==> src/rtl/mem_stage.sv <==
// -----------------------------------------------------------------------------
// mem_stage
// Memory-access stage of the 32-bit pipeline. Consumes the EX/MEM register
// outputs, runs a request/acknowledge transaction on the data-memory bus for
// loads and stores, stalls upstream while the access is outstanding, resolves
// the branch decision and owns the MEM/WB pipeline register.
//
// Ports
//   clk, rst          clock, synchronous active-low reset
//   Mem_WB            EX/MEM write-back controls ([1]=RegWrite, [0]=MemtoReg)
//   read_En/write_En  load / store request
//   Mem_Br, Zero      branch flag and ALU zero flag
//   DataAddress       ALU result / byte address
//   WriteData         store data
//   dest              destination register
//   mem_rdata/mem_ack data-memory read data and completion strobe
//   mem_req/mem_we/mem_addr/mem_wdata   registered bus request
//   stall             combinational freeze of the upstream pipeline
//   pc_src            combinational branch-taken
//   WB_ctrl/ReadData/ALUResult/WB_dest  MEM/WB register
//   misalign_err      sticky: access to a non word-aligned address
//   bus_err           sticky: bus timeout or simultaneous read/write request
// -----------------------------------------------------------------------------
module mem_stage #(
   parameter int unsigned TIMEOUT = 16
) (
   input  logic        clk,
   input  logic        rst,
   input  logic [1:0]  Mem_WB,
   input  logic        read_En,
   input  logic        write_En,
   input  logic        Mem_Br,
   input  logic        Zero,
   input  logic [31:0] DataAddress,
   input  logic [31:0] WriteData,
   input  logic [4:0]  dest,
   input  logic [31:0] mem_rdata,
   input  logic        mem_ack,
   output logic        mem_req,
   output logic        mem_we,
   output logic [31:0] mem_addr,
   output logic [31:0] mem_wdata,
   output logic        stall,
   output logic        pc_src,
   output logic [1:0]  WB_ctrl,
   output logic [31:0] ReadData,
   output logic [31:0] ALUResult,
   output logic [4:0]  WB_dest,
   output logic        misalign_err,
   output logic        bus_err
);

   localparam int unsigned CNT_W = (TIMEOUT > 2) ? $clog2(TIMEOUT) : 1;

   typedef enum logic {
      IDLE   = 1'b0,
      ACCESS = 1'b1
   } state_t;

   state_t           state_q;
   state_t           state_d;
   logic [CNT_W-1:0] wait_q;
   logic [CNT_W-1:0] wait_d;

   logic             mem_req_d;
   logic             mem_we_d;
   logic [31:0]      mem_addr_d;
   logic [31:0]      mem_wdata_d;
   logic [1:0]       wb_ctrl_d;
   logic [31:0]      read_data_d;
   logic [31:0]      alu_result_d;
   logic [4:0]       wb_dest_d;
   logic             misalign_err_d;
   logic             bus_err_d;
   logic             stall_c;

   logic             access;
   logic             aligned;
   logic             last_wait;

   assign access    = read_En ^ write_En;
   assign aligned   = (DataAddress[1:0] == 2'b00);
   assign last_wait = (wait_q == CNT_W'(TIMEOUT - 1));

   // Branch resolution is independent of the memory state machine
   assign pc_src = Mem_Br & Zero;

   // Freeze is masked while reset is held so the pipeline sees a clean 0
   assign stall = stall_c & rst;

   // Next-state and next-register logic; MEM/WB defaults to a bubble
   always_comb begin
      state_d        = state_q;
      wait_d         = wait_q;
      mem_req_d      = mem_req;
      mem_we_d       = mem_we;
      mem_addr_d     = mem_addr;
      mem_wdata_d    = mem_wdata;
      wb_ctrl_d      = 2'b00;
      read_data_d    = 32'd0;
      alu_result_d   = 32'd0;
      wb_dest_d      = 5'd0;
      misalign_err_d = misalign_err;
      bus_err_d      = bus_err;
      stall_c        = 1'b0;

      case (state_q)
         IDLE: begin
            if (read_En & write_En) begin
               bus_err_d = 1'b1;
            end else if (access & !aligned) begin
               misalign_err_d = 1'b1;
            end else if (access) begin
               // Launch the bus cycle; instruction retires when acked
               stall_c     = 1'b1;
               state_d     = ACCESS;
               wait_d      = '0;
               mem_req_d   = 1'b1;
               mem_we_d    = write_En;
               mem_addr_d  = {DataAddress[31:2], 2'b00};
               mem_wdata_d = WriteData;
            end else begin
               wb_ctrl_d    = Mem_WB;
               alu_result_d = DataAddress;
               wb_dest_d    = dest;
            end
         end

         ACCESS: begin
            if (mem_ack) begin
               wb_ctrl_d    = Mem_WB;
               alu_result_d = DataAddress;
               wb_dest_d    = dest;
               read_data_d  = mem_we ? 32'd0 : mem_rdata;
               mem_req_d    = 1'b0;
               state_d      = IDLE;
            end else if (last_wait) begin
               // Abort: upstream is released in this final cycle
               mem_req_d = 1'b0;
               bus_err_d = 1'b1;
               state_d   = IDLE;
            end else begin
               stall_c = 1'b1;
               wait_d  = wait_q + CNT_W'(1);
            end
         end

         default: begin
            state_d   = IDLE;
            mem_req_d = 1'b0;
         end
      endcase
   end

   // State and output registers
   always_ff @(posedge clk) begin
      if (!rst) begin
         state_q      <= IDLE;
         wait_q       <= '0;
         mem_req      <= 1'b0;
         mem_we       <= 1'b0;
         mem_addr     <= 32'd0;
         mem_wdata    <= 32'd0;
         WB_ctrl      <= 2'b00;
         ReadData     <= 32'd0;
         ALUResult    <= 32'd0;
         WB_dest      <= 5'd0;
         misalign_err <= 1'b0;
         bus_err      <= 1'b0;
      end else begin
         state_q      <= state_d;
         wait_q       <= wait_d;
         mem_req      <= mem_req_d;
         mem_we       <= mem_we_d;
         mem_addr     <= mem_addr_d;
         mem_wdata    <= mem_wdata_d;
         WB_ctrl      <= wb_ctrl_d;
         ReadData     <= read_data_d;
         ALUResult    <= alu_result_d;
         WB_dest      <= wb_dest_d;
         misalign_err <= misalign_err_d;
         bus_err      <= bus_err_d;
      end
   end

endmodule

==> config.mk <==
export PLATFORM = ihp-sg13g2
export DESIGN_NAME = mem_stage
export DESIGN_NICKNAME = d
export VERILOG_FILES = /design/src/rtl/mem_stage.sv
export SDC_FILE = /design/constraint.sdc
export NUM_CORES = 1
export LEC_CHECK = 0
export BUFFER_PORTS_ARGS = -buffer_cell sg13g2_buf_2
export CAP_MARGIN = 15
export CORE_ASPECT_RATIO = 1.75
export CORE_MARGIN = 25
export CORE_UTILIZATION = 30
export CTS_CLUSTER_DIAMETER = 120
export CTS_CLUSTER_SIZE = 6
export DETAILED_ROUTE_END_ITERATION = 10
export GPL_ROUTABILITY_DRIVEN = 1
export PLACE_DENSITY = 0.55
export REMOVE_ABC_BUFFERS = 1
export SYNTH_ARGS = -nofsm -noshare
export SYNTH_HDL_FRONTEND = slang
export SYNTH_SLANG_ARGS = --single-unit
==> constraint.sdc <==
create_clock -name clk -period 1.8 [get_ports clk]
set_input_delay 0.09 -clock clk [delete_from_list [all_inputs] [get_ports clk]]
set_output_delay 0.09 -clock clk [all_outputs]
set_load 0.01 [all_outputs]
==> metrics.csv, run 1 <==
stage,metric,value,unit
run_status,status,finished with violations,
run_status,failing checks,max-fanout violations,
worst_setup_path,Worst Setup EP,stall,
power_and_ir_drop,maximum VDD drop,0.00979,V
worst_setup_path,crit-path max FO,8,
timing,Slew @ Worst Pin,0.313,ns
yosys,synthesis-stage register bit count,142,
route,DR pass1 iterations,4,
power_and_ir_drop,Sw Share,16.4,%
grt,total track usage,6.64,%
timing,Layout Skew,0.00526,ns
grt,largest net degree at the start of global routing,17,
yosys,most frequent cells after synthesis,"dfrbpq_1, nand2_1, and2_1",
worst_setup_path,flop2flop setup slack,0.50,ns
route,wire length on Metal2,15300,µm
route,routed wl Metal4,261,µm
timing,Worst slew margin,87.5,%
grt,first-pass GRT wire length,40700,µm
route,via count,4832,
yosys,top post-synthesis cells by area,"dfrbpq_1, and2_1, nand2_1",
yosys,sequential cell area fraction in the yosys report,66.5,%
power_and_ir_drop,clock network power share,43.4,%
route,Residual DRC,0,
worst_hold_path,Worst Hold Class,primary input to flip-flop,
worst_setup_path,slowest CP cell,dfrbpq_1,
timing,period utilisation layout,77.9,%
worst_setup_path,crit end category,output pin,
worst_setup_path,Critical Path Source,state_q,
clock_network,post-CTS setup buffers,0,
yosys,top cell type's share of synthesized area,66.5,%
worst_setup_path,reg2reg start,state_q,
worst_hold_path,hold depth,4,
power_and_ir_drop,part of the power in registers,50.3,%
clock_network,CTS sink cnt,142,
yosys,post-synthesis cell type count,28,
timing,TNS Setup,0,ns
timing,RSZ-0062 raised after global routing,false,
layout,Layout area overhead,61.5,%
grt,grt ovf,0,
route,DRT antenna net count,0,
clock_network,CTS Buf Count,49,
route,Avg Vias per Cell,4.57,
floorplan,Core ar.,34000,µm²
yosys,"count leader, synth",dfrbpq_1,
power_and_ir_drop,switching pwr,1.44,mW
layout,final core utilization,49.7,%
floorplan,die span in y,297,µm
power_and_ir_drop,design internal power,7.34,mW
yosys,Post-synth top flop,dfrbpq_1,
worst_setup_path,cell family with most CP delay,compound AO/OA/AOI/OAI gates,
layout,Antenna Cells,0,
floorplan,Cell Rows,64,
clock_network,Clock Latency Late Sink,0.37,ns
worst_setup_path,WP data arrival,1.31,ns
worst_setup_path,crit path cell chain,nor2b_1 -> o21ai_1 -> a21oi_1 -> buf_2,
timing,Final Hold Viols,0,
timing,# setup viols final,0,
clock_network,CTS tree,built,
power_and_ir_drop,pwr/cell area,520,nW/µm²
yosys,Mean Syn Cell Area,21.6,µm²
power_and_ir_drop,P_leak,1210,nW
timing,Final Max Slew Viols,0,
place,HPWL after DPL,21800,µm
worst_setup_path,number of cells on the critical path,4,
floorplan,tap cell count,0,
route,Metal3 Wirelength,12700,µm
grt,initial antenna violation count,0,
yosys,largest area contributor in the netlist,dfrbpq_1,
worst_setup_path,FF-to-FF path depth,6,
yosys,synthesized instance count,484,
floorplan,die span in x,191,µm
worst_setup_path,critical path type,flip-flop to output pin,
route,WL per Instance,26.7,µm
floorplan,IO Pins,251,
timing,Period minus WS final,1.40,ns
layout,Final nets,1156,
layout,fill cell count,1915,
worst_setup_path,crit path launch type,flip-flop,
worst_setup_path,"Buf+Inv Stages, Crit Path",1,
job,Max Cap Violations,0,
place,IO buf count,248,
worst_setup_path,Worst R2R End,mem_wdata[0],
floorplan,Starting Density,30.7,%
worst_setup_path,Worst path max stage delay,0.25,ns
grt,vias in the first global route,5319,
yosys,Synth Cell Area,10500,µm²
timing,max-fanout violation count,1,
power_and_ir_drop,Logic pwr share,6.2,%
clock_network,Clock Path Buffers,3,
clock_network,Clock transition at path regs,0.03,ns
yosys,synth warn,1,
route,Routed WL,28200,µm
clock_network,Root Driver,buf_8,
timing,highest clock rate,713,MHz
floorplan,DIE AREA,56800,µm²
layout,share of layout cells above drive strength 1,36.4,%
worst_setup_path,Worst EP required,1.71,ns
place,GP Congestion,0.581,
clock_network,H-tree level count,5,
timing,post-route worst setup slack,0.398,ns
place,"worst slack, placed",0.543,ns
route,initial drt markers,207,
==> cell type report <==
class | count | area, µm² | share of cell area [%]
clock buffers | 49 | 1500 | 8.90
clock inverters | 14 | 76.2 | 0.451
inverters | 2 | 12.7 | 0.0752
multi-input cells | 304 | 2910 | 17.2
flip-flops and latches | 142 | 6960 | 41.2
tie cells | 144 | 1050 | 6.18
repair buffers | 403 | 4390 | 26.0
==> per-stage QoR <==
step	cell area, µm²	hold WS, ns	total power, mW	cells
global route	16900	0.0422	9.07	1058
CTS	16900	0.0143	8.85	1058
global placement	13600	0.241	4.86	889
finish	16900	0.0389	8.79	1058
floorplan	10900	0.176	4.62	592
detailed placement	13600	0.241	4.86	889
==> worst min path at each step <==
stage | start | endpoint | slack [ns]
CTS | read_En | mem_we | 0.01
finish | read_En | mem_we | 0.04
detailed placement | mem_rdata[29] | ReadData[29] | 0.24
floorplan | rst | wait_q[1] | 0.18
global route | read_En | mem_we | 0.04
global placement | dest[4] | WB_dest[4] | 0.24
==> cell families (layout without fill, tap and decap cells) <==
kind of cell              count (synthesis)  after routing  share of synthesized area (%)
and+or+nand+nor                         223            223                           18.6
DFF                                     142            142                           66.5
AOI/OAI and AO/OA                        80             80                           9.07
buffers and inverters                    36            468                           5.52
other                                     2            144                          0.139
xor gates and xnor gates                  1              1                          0.139
==> tightest hold or removal path, cell delays in order <==
cell and delay [ns]:
buf_2 0.08, nor3_1 0.05, o21ai_1 0.09, a21oi_1 0.06
==> placed cells by master, fill, tap and decap left out, drive strengths merged <==
master and count:
or2 1, and4 2, dfrbpq 142, a21oi 72, nor2b 3, nand2b 2
a221oi 1, tiehi 142, nand2 129, nand3b 1, tielo 2, and2 73
o21ai 7, nor3 4, buf 346, nand3 1, dlygate4sd3 106, inv 16
xnor2 1, nor2 6, or3 1
==> metal layers <==
metal	global-route usage, %	part of all wire (%)
Metal4	0	0.93
Metal5	0	0
Metal3	10.4	45
Metal2	16.8	54
==> flip-flops by register name, summed over array words and instances, names as in the netlist <==
name / flops
mem_addr: 30
WB_ctrl: 2
mem_we: 1
state_q: 1
ReadData: 32
bus_err: 1
misalign_err: 1
WB_dest: 5
mem_wdata: 32
mem_req: 1
wait_q: 4
ALUResult: 32
==> power by group through the flow <==
| stage | sequential, mW | combinational, mW | clock [mW] |
|---|---|---|---|
| after floorplan | 4.47 | 0.149 | 0 |
| after global placement | 4.46 | 0.402 | 0 |
| after detailed placement | 4.46 | 0.403 | 0 |
| after CTS | 4.42 | 0.549 | 3.88 |
| after global routing | 4.43 | 0.603 | 4.05 |
| final | 4.42 | 0.549 | 3.82 |
==> timing repair <==
| action | in CTS | in global routing |
|---|---|---|
| gates resized for setup | 0 | 0 |
| hold endpoints to repair | 140 | 0 |
| hold buffers | 106 | 0 |
Note: power is estimated with default switching activity, not from simulation.
==> run 2, diff against run 1 <==
==> constraint.sdc (replaced) <==
create_clock -name clk -period 1.5 [get_ports clk]
set_input_delay 0.075 -clock clk [delete_from_list [all_inputs] [get_ports clk]]
set_output_delay 0.075 -clock clk [all_outputs]
set_load 0.01 [all_outputs]
==> run 2 against run 1 <==
  * The run still ends with max-fanout violations unresolved
  * Sequential power increased by 20%
  * Cell area is 0.21% higher
  * Via count increased by 1.5%
  * Largest power group unchanged
==> metrics.csv, run 2 (synthesized netlist as in run 1, its figures left out) <==
stage,metric,value,unit,change
run_status,status,finished with violations,,
run_status,failing checks,max-fanout violations,,
grt,vias in the first global route,5351,,+0.60%
worst_setup_path,critical path type,flip-flop to output pin,,
worst_setup_path,flop2flop setup slack,0.31,ns,-0.19 ns
worst_setup_path,crit-path max FO,8,,unchanged
layout,Register Area,6960,µm²,unchanged
timing,RSZ-0062 raised after global routing,false,,
timing,Final Max Slew Viols,0,,unchanged
timing,highest clock rate,718,MHz,
worst_setup_path,crit path launch type,flip-flop,,
route,DRT antenna net count,0,,unchanged
floorplan,IO Pins,251,,unchanged
power_and_ir_drop,P_leak,1210,nW,about the same
worst_setup_path,crit path cell chain,buf_1 -> or3_1 -> buf_8 -> a21oi_1 -> buf_2,,
worst_setup_path,"Buf+Inv Stages, Crit Path",3,,+2
route,Avg Vias per Cell,4.62,,+1.1%
layout,fin area,16900,µm²,+0.21%
timing,# setup viols final,0,,unchanged
place,HPWL after DPL,22100,µm,+1.3%
floorplan,Cell Rows,64,,unchanged
clock_network,Root Driver,buf_8,,
worst_setup_path,crit end category,output pin,,
place,IO buf count,248,,unchanged
route,Residual DRC,0,,unchanged
layout,Final nets,1161,,+0.43%
layout,share of layout cells above drive strength 1,36.7,%,+0.30 points
route,WL per Instance,26.8,µm,+0.67%
floorplan,tap cell count,0,,unchanged
layout,final core utilization,49.8,%,+0.11 points
layout,biggest regs,"ALUResult x32, ReadData x32, mem_wdata x32",,
worst_setup_path,Worst EP required,1.42,ns,-0.29 ns
clock_network,Clock Latency Late Sink,0.37,ns,about the same
route,Routed WL,28500,µm,+1.1%
layout,Layout area overhead,61.9,%,
grt,largest net degree at the start of global routing,17,,unchanged
floorplan,Starting Density,30.7,%,unchanged
route,DR pass1 iterations,4,,unchanged
clock_network,post_cts resized,0,,unchanged
power_and_ir_drop,pwr/cell area,623,nW/µm²,+20%
job,Max Cap Violations,0,,unchanged
floorplan,DIE AREA,56800,µm²,unchanged
power_and_ir_drop,total chip power,10.5,mW,+20%
timing,Layout Skew,0.00485,ns,-0.000410 ns
place,GP Congestion,0.582,,+0.14%
route,via count,4906,,+1.5%
layout,Antenna Cells,0,,unchanged
clock_network,H-tree level count,5,,unchanged
floorplan,Core ar.,34000,µm²,unchanged
layout,fin cells,1063,,+0.47%
layout,footprint of the multi-input gates,2910,µm²,unchanged
route,initial drt markers,195,,-5.8%
worst_hold_path,Worst Hold Class,primary input to flip-flop,,
grt,first-pass GRT wire length,41800,µm,+2.7%
clock_network,CTS tree,built,,
worst_setup_path,cell family with most CP delay,buffers and inverters,,
timing,Final Hold Viols,0,,unchanged
place,Placed Cells,891,,+0.22%
timing,period utilisation layout,92.8,%,
grt,grt ovf,0,,unchanged
place,dpl cell area,13600,µm²,+0.11%
floorplan,die span in y,297,µm,unchanged
grt,total track usage,6.79,%,+0.16 points
layout,most frequent cells in the layout,"buf_2, dfrbpq_1, tiehi",,
worst_setup_path,slowest CP cell,dfrbpq_1,,
clock_network,CTS sink cnt,142,,unchanged
timing,max-fanout violation count,1,,unchanged
timing,Period minus WS final,1.39,ns,
clock_network,CTS Buf Count,49,,unchanged
floorplan,die span in x,191,µm,unchanged
timing,Worst slew margin,90.8,%,+3.3 points
worst_setup_path,WP data arrival,1.32,ns,about the same
power_and_ir_drop,maximum VDD drop,0.00359,V,-63%
layout,fill cell count,1913,,-0.10%
clock_network,Clock transition at path regs,0.03,ns,about the same
grt,initial antenna violation count,0,,unchanged
worst_setup_path,Worst path max stage delay,0.23,ns,-0.02 ns
layout,"commonest non-fill, non-tap cell in the layout",buf_2,,
clock_network,Clock Path Buffers,3,,unchanged
timing,Slew @ Worst Pin,0.231,ns,-0.0827 ns
-- run 2: cell type report --
| class | count | share of cell area (%) |
|---|---|---|
| clock buffer | 49 | 8.88 |
| clock inverter | 14 | 0.450 |
| inverter | 2 | 0.0750 |
| multi-input combinational | 304 | 17.2 |
| sequential | 142 | 41.1 |
| tie | 144 | 6.17 |
| timing repair buffer | 408 | 26.1 |
-- run 2: path summary, 6_finish.rpt --
kind	startpoint	to	cells past startpoint
max	state_q	stall	5
min	read_En	mem_we	4
max reg2reg	state_q	mem_wdata[28]	6
min reg2reg	misalign_err	misalign_err	2
-- run 2: per-layer routing --
| metal | wire (µm) | up-vias | global-route usage [%] |
|---|---|---|---|
| Metal1 | - | 2673 | - |
| Metal2 | 15600 | 2186 | 17.2 |
| Metal3 | 12700 | 47 | 10.6 |
| Metal4 | 196 | 0 | 0 |
| Metal5 | 0 | - | 0 |
-- run 2: power by group --
part | internal, mW | switching, mW
clock | 3.19 | 1.39
combinational | 0.355 | 0.305
sequential | 5.27 | 0.0351
-- run 2: worst register-to-register path, stage delays in order (launching register included) --
cell      delay [ns]
dfrbpq_1        0.25
buf_1           0.16
or3_1           0.17
buf_8           0.11
buf_1           0.20
nand2_1         0.10
a21oi_1         0.08
-- run 2: repair_timing --
item                       CTS  global route
hold buffers               106             0
setup buffers                0             3
setup endpoints to repair    0             1
hold endpoints to repair   139             0
-- run 2: per-stage QoR --
| step | TNS [ns] | hold slack (ns) | worst slack, ns |
|---|---|---|---|
| after CTS | 0 | 0.0186 | 0.0847 |
| after global routing | 0 | 0.0565 | 0.00630 |
| after detailed placement | 0 | 0.227 | 0.312 |
| after global placement | 0 | 0.226 | 0.330 |
| after floorplan | -14.33 | 0.161 | -0.248 |
| final | 0 | 0.0437 | 0.108 |
==> run 3, diff against run 2 <==
--- a/config.mk
+++ b/config.mk
@@ -14,7 +14,8 @@
 export CTS_CLUSTER_SIZE = 6
 export DETAILED_ROUTE_END_ITERATION = 10
 export GPL_ROUTABILITY_DRIVEN = 1
-export PLACE_DENSITY = 0.55
+export HOLD_SLACK_MARGIN = 0.08
+export PLACE_DENSITY_LB_ADDON = 0.08
 export REMOVE_ABC_BUFFERS = 1
 export SYNTH_ARGS = -nofsm -noshare
 export SYNTH_HDL_FRONTEND = slang
==> run 3 against run 2 <==
  * The run still ends with max-fanout violations unresolved
  * Largest cell class unchanged
  * Largest power group unchanged
  * First-iteration DRC count is 10% lower
  * Worst hold slack better by 0.19 ns
  * Clock skew up 0.0018 ns
  * Global-route usage decreased by 0.067 points
  * Total power fell by 0.12%
  * Routed wire length is 0.61% lower
  * Sequential power about the same
  * Register-to-register slack gained 0.08 ns
  * Combinational power is essentially flat
==> metrics.csv, run 3 (synthesized netlist as in run 1, its figures left out) <==
stage,metric,value,unit,change
layout,Antenna Cells,0,,unchanged
route,Metal3 Wirelength,13300,µm,+4.6%
grt,total track usage,6.73,%,-0.067 points
route,wire length on Metal2,14700,µm,-6.0%
timing,Worst slew margin,89.4,%,-1.5 points
layout,final core utilization,49.9,%,+0.13 points
layout,Final nets,1159,,-0.17%
layout,share of layout cells above drive strength 1,37.2,%,+0.54 points
power_and_ir_drop,maximum VDD drop,0.00908,V,+150%
layout,Layout area overhead,62.3,%,
timing,# setup viols final,0,,unchanged
layout,biggest regs,"ALUResult x32, ReadData x32, mem_wdata x32",,
worst_setup_path,crit end category,output pin,,
place,"worst slack, placed",0.307,ns,-0.00515 ns
worst_setup_path,slowest CP cell,dfrbpq_1,,
timing,Slew @ Worst Pin,0.267,ns,+0.0364 ns
route,initial drt markers,175,,-10%
route,Routed WL,28400,µm,-0.61%
timing,highest clock rate,752,MHz,+4.7%
worst_setup_path,Worst path max stage delay,0.24,ns,about the same
worst_setup_path,crit path launch type,flip-flop,,
worst_setup_path,Worst EP required,1.42,ns,about the same
timing,post-route worst setup slack,0.170,ns,+0.0619 ns
layout,"commonest non-fill, non-tap cell in the layout",buf_2,,
run_status,status,finished with violations,,
floorplan,die span in y,297,µm,unchanged
power_and_ir_drop,P_leak,1200,nW,-0.32%
grt,initial antenna violation count,0,,unchanged
route,DRT antenna net count,0,,unchanged
worst_setup_path,WP data arrival,1.26,ns,-0.06 ns
worst_setup_path,crit-path max FO,7,,-1
worst_hold_path,Worst Hold Class,primary input to flip-flop,,
floorplan,die span in x,191,µm,unchanged
worst_hold_path,hold depth,3,,-1
timing,RSZ-0062 raised after global routing,false,,
place,GP Congestion,0.587,,+0.77%
route,Residual DRC,0,,unchanged
route,via count,4811,,-1.9%
grt,vias in the first global route,5490,,+2.6%
worst_setup_path,cell family with most CP delay,buffers and inverters,,
timing,period utilisation layout,88.7,%,-4.1 points
clock_network,CTS tree,built,,
clock_network,Clock transition at path regs,0.03,ns,about the same
timing,Period minus WS final,1.33,ns,-0.0619 ns
place,IO buf count,248,,unchanged
timing,Final Max Slew Viols,0,,unchanged
worst_setup_path,FF-to-FF path depth,5,,-1
grt,grt ovf,0,,unchanged
clock_network,Root Driver,buf_8,,
floorplan,Cell Rows,64,,unchanged
worst_setup_path,"Buf+Inv Stages, Crit Path",3,,unchanged
timing,max-fanout violation count,1,,unchanged
layout,most frequent cells in the layout,"buf_2, dfrbpq_1, tiehi",,
clock_network,CTS Buf Count,49,,unchanged
clock_network,CTS sink cnt,142,,unchanged
route,Avg Vias per Cell,4.53,,-1.8%
route,WL per Instance,26.7,µm,-0.43%
clock_network,Clock Path Buffers,3,,unchanged
job,Max Cap Violations,0,,unchanged
timing,TNS Setup,0,ns,unchanged
timing,hold_ws,0.231,ns,+0.187 ns
clock_network,Clock Latency Late Sink,0.37,ns,about the same
worst_setup_path,crit path cell chain,buf_1 -> nor2b_2 -> o21ai_1 -> buf_4 -> a21oi_1 -> buf_2,,
grt,first-pass GRT wire length,41700,µm,-0.24%
run_status,failing checks,max-fanout violations,,
timing,Final Hold Viols,0,,unchanged
route,DR pass1 iterations,4,,unchanged
route,routed wl Metal4,373,µm,+90%
power_and_ir_drop,pwr/cell area,620,nW/µm²,-0.39%
floorplan,Starting Density,30.7,%,unchanged
floorplan,tap cell count,0,,unchanged
floorplan,DIE AREA,56800,µm²,unchanged
floorplan,IO Pins,251,,unchanged
worst_setup_path,critical path type,flip-flop to output pin,,
clock_network,H-tree level count,5,,unchanged
timing,Layout Skew,0.00663,ns,+0.00177 ns
place,HPWL after DPL,22400,µm,+1.4%
worst_setup_path,number of cells on the critical path,6,,+1
grt,largest net degree at the start of global routing,17,,unchanged
floorplan,Core ar.,34000,µm²,unchanged
## run 3: worst min-delay path, delay by kind of cell
family | cells | cell delay (ns)
buffers and inverters | 2 | 0.43
AND/OR/NAND/NOR | 1 | 0.06
## run 3: layout make-up
type                    instances  area, µm²
clock buffers                  49       1500
clock inverters                14       76.2
fillers                      1928      17000
inverters                       2       12.7
multi-input cells             304       2920
flip-flops and latches        142       6960
tie cells                     144       1050
repair buffers                406       4470
## run 3: worst paths after layout
| check | from | end | slack, ns |
|---|---|---|---|
| setup / recovery | state_q | stall | 0.17 |
| hold / removal | mem_rdata[21] | ReadData[21] | 0.23 |
| setup reg to reg | state_q | mem_wdata[20] | 0.39 |
| hold reg to reg | misalign_err | misalign_err | 0.29 |
## run 3: through the flow
step           instance area (µm²)  total power, mW  instances
2_1_floorplan                10900             5.54        592
3_3_place_gp                 13600             5.83        888
5_1_grt                      17000             10.9       1061
3_5_place_dp                 13600             5.84        888
4_1_cts                      16900             10.6       1058
6_report                     17000             10.5       1061
## run 3: what timing repair did
action                                  4_1_cts  5_1_grt
setup buffers                                 0        3
hold buffers                                107        0
endpoints found under the hold margin       140        0
gates resized for setup                       0        1
endpoints found under the setup margin        0        1
## run 3: metal layers
| layer | track usage [%] | share of wire, % |
|---|---|---|
| Metal5 | 0 | 0 |
| Metal4 | 0.124 | 1.3 |
| Metal3 | 11.3 | 47 |
| Metal2 | 15.9 | 52 |
## run 3: power breakdown
part	total [mW]	internal (mW)	switching, mW
Clock	4.56	3.19	1.37
Combinational	0.663	0.361	0.302
Sequential	5.31	5.27	0.0347
Total	10.5	8.82	1.71
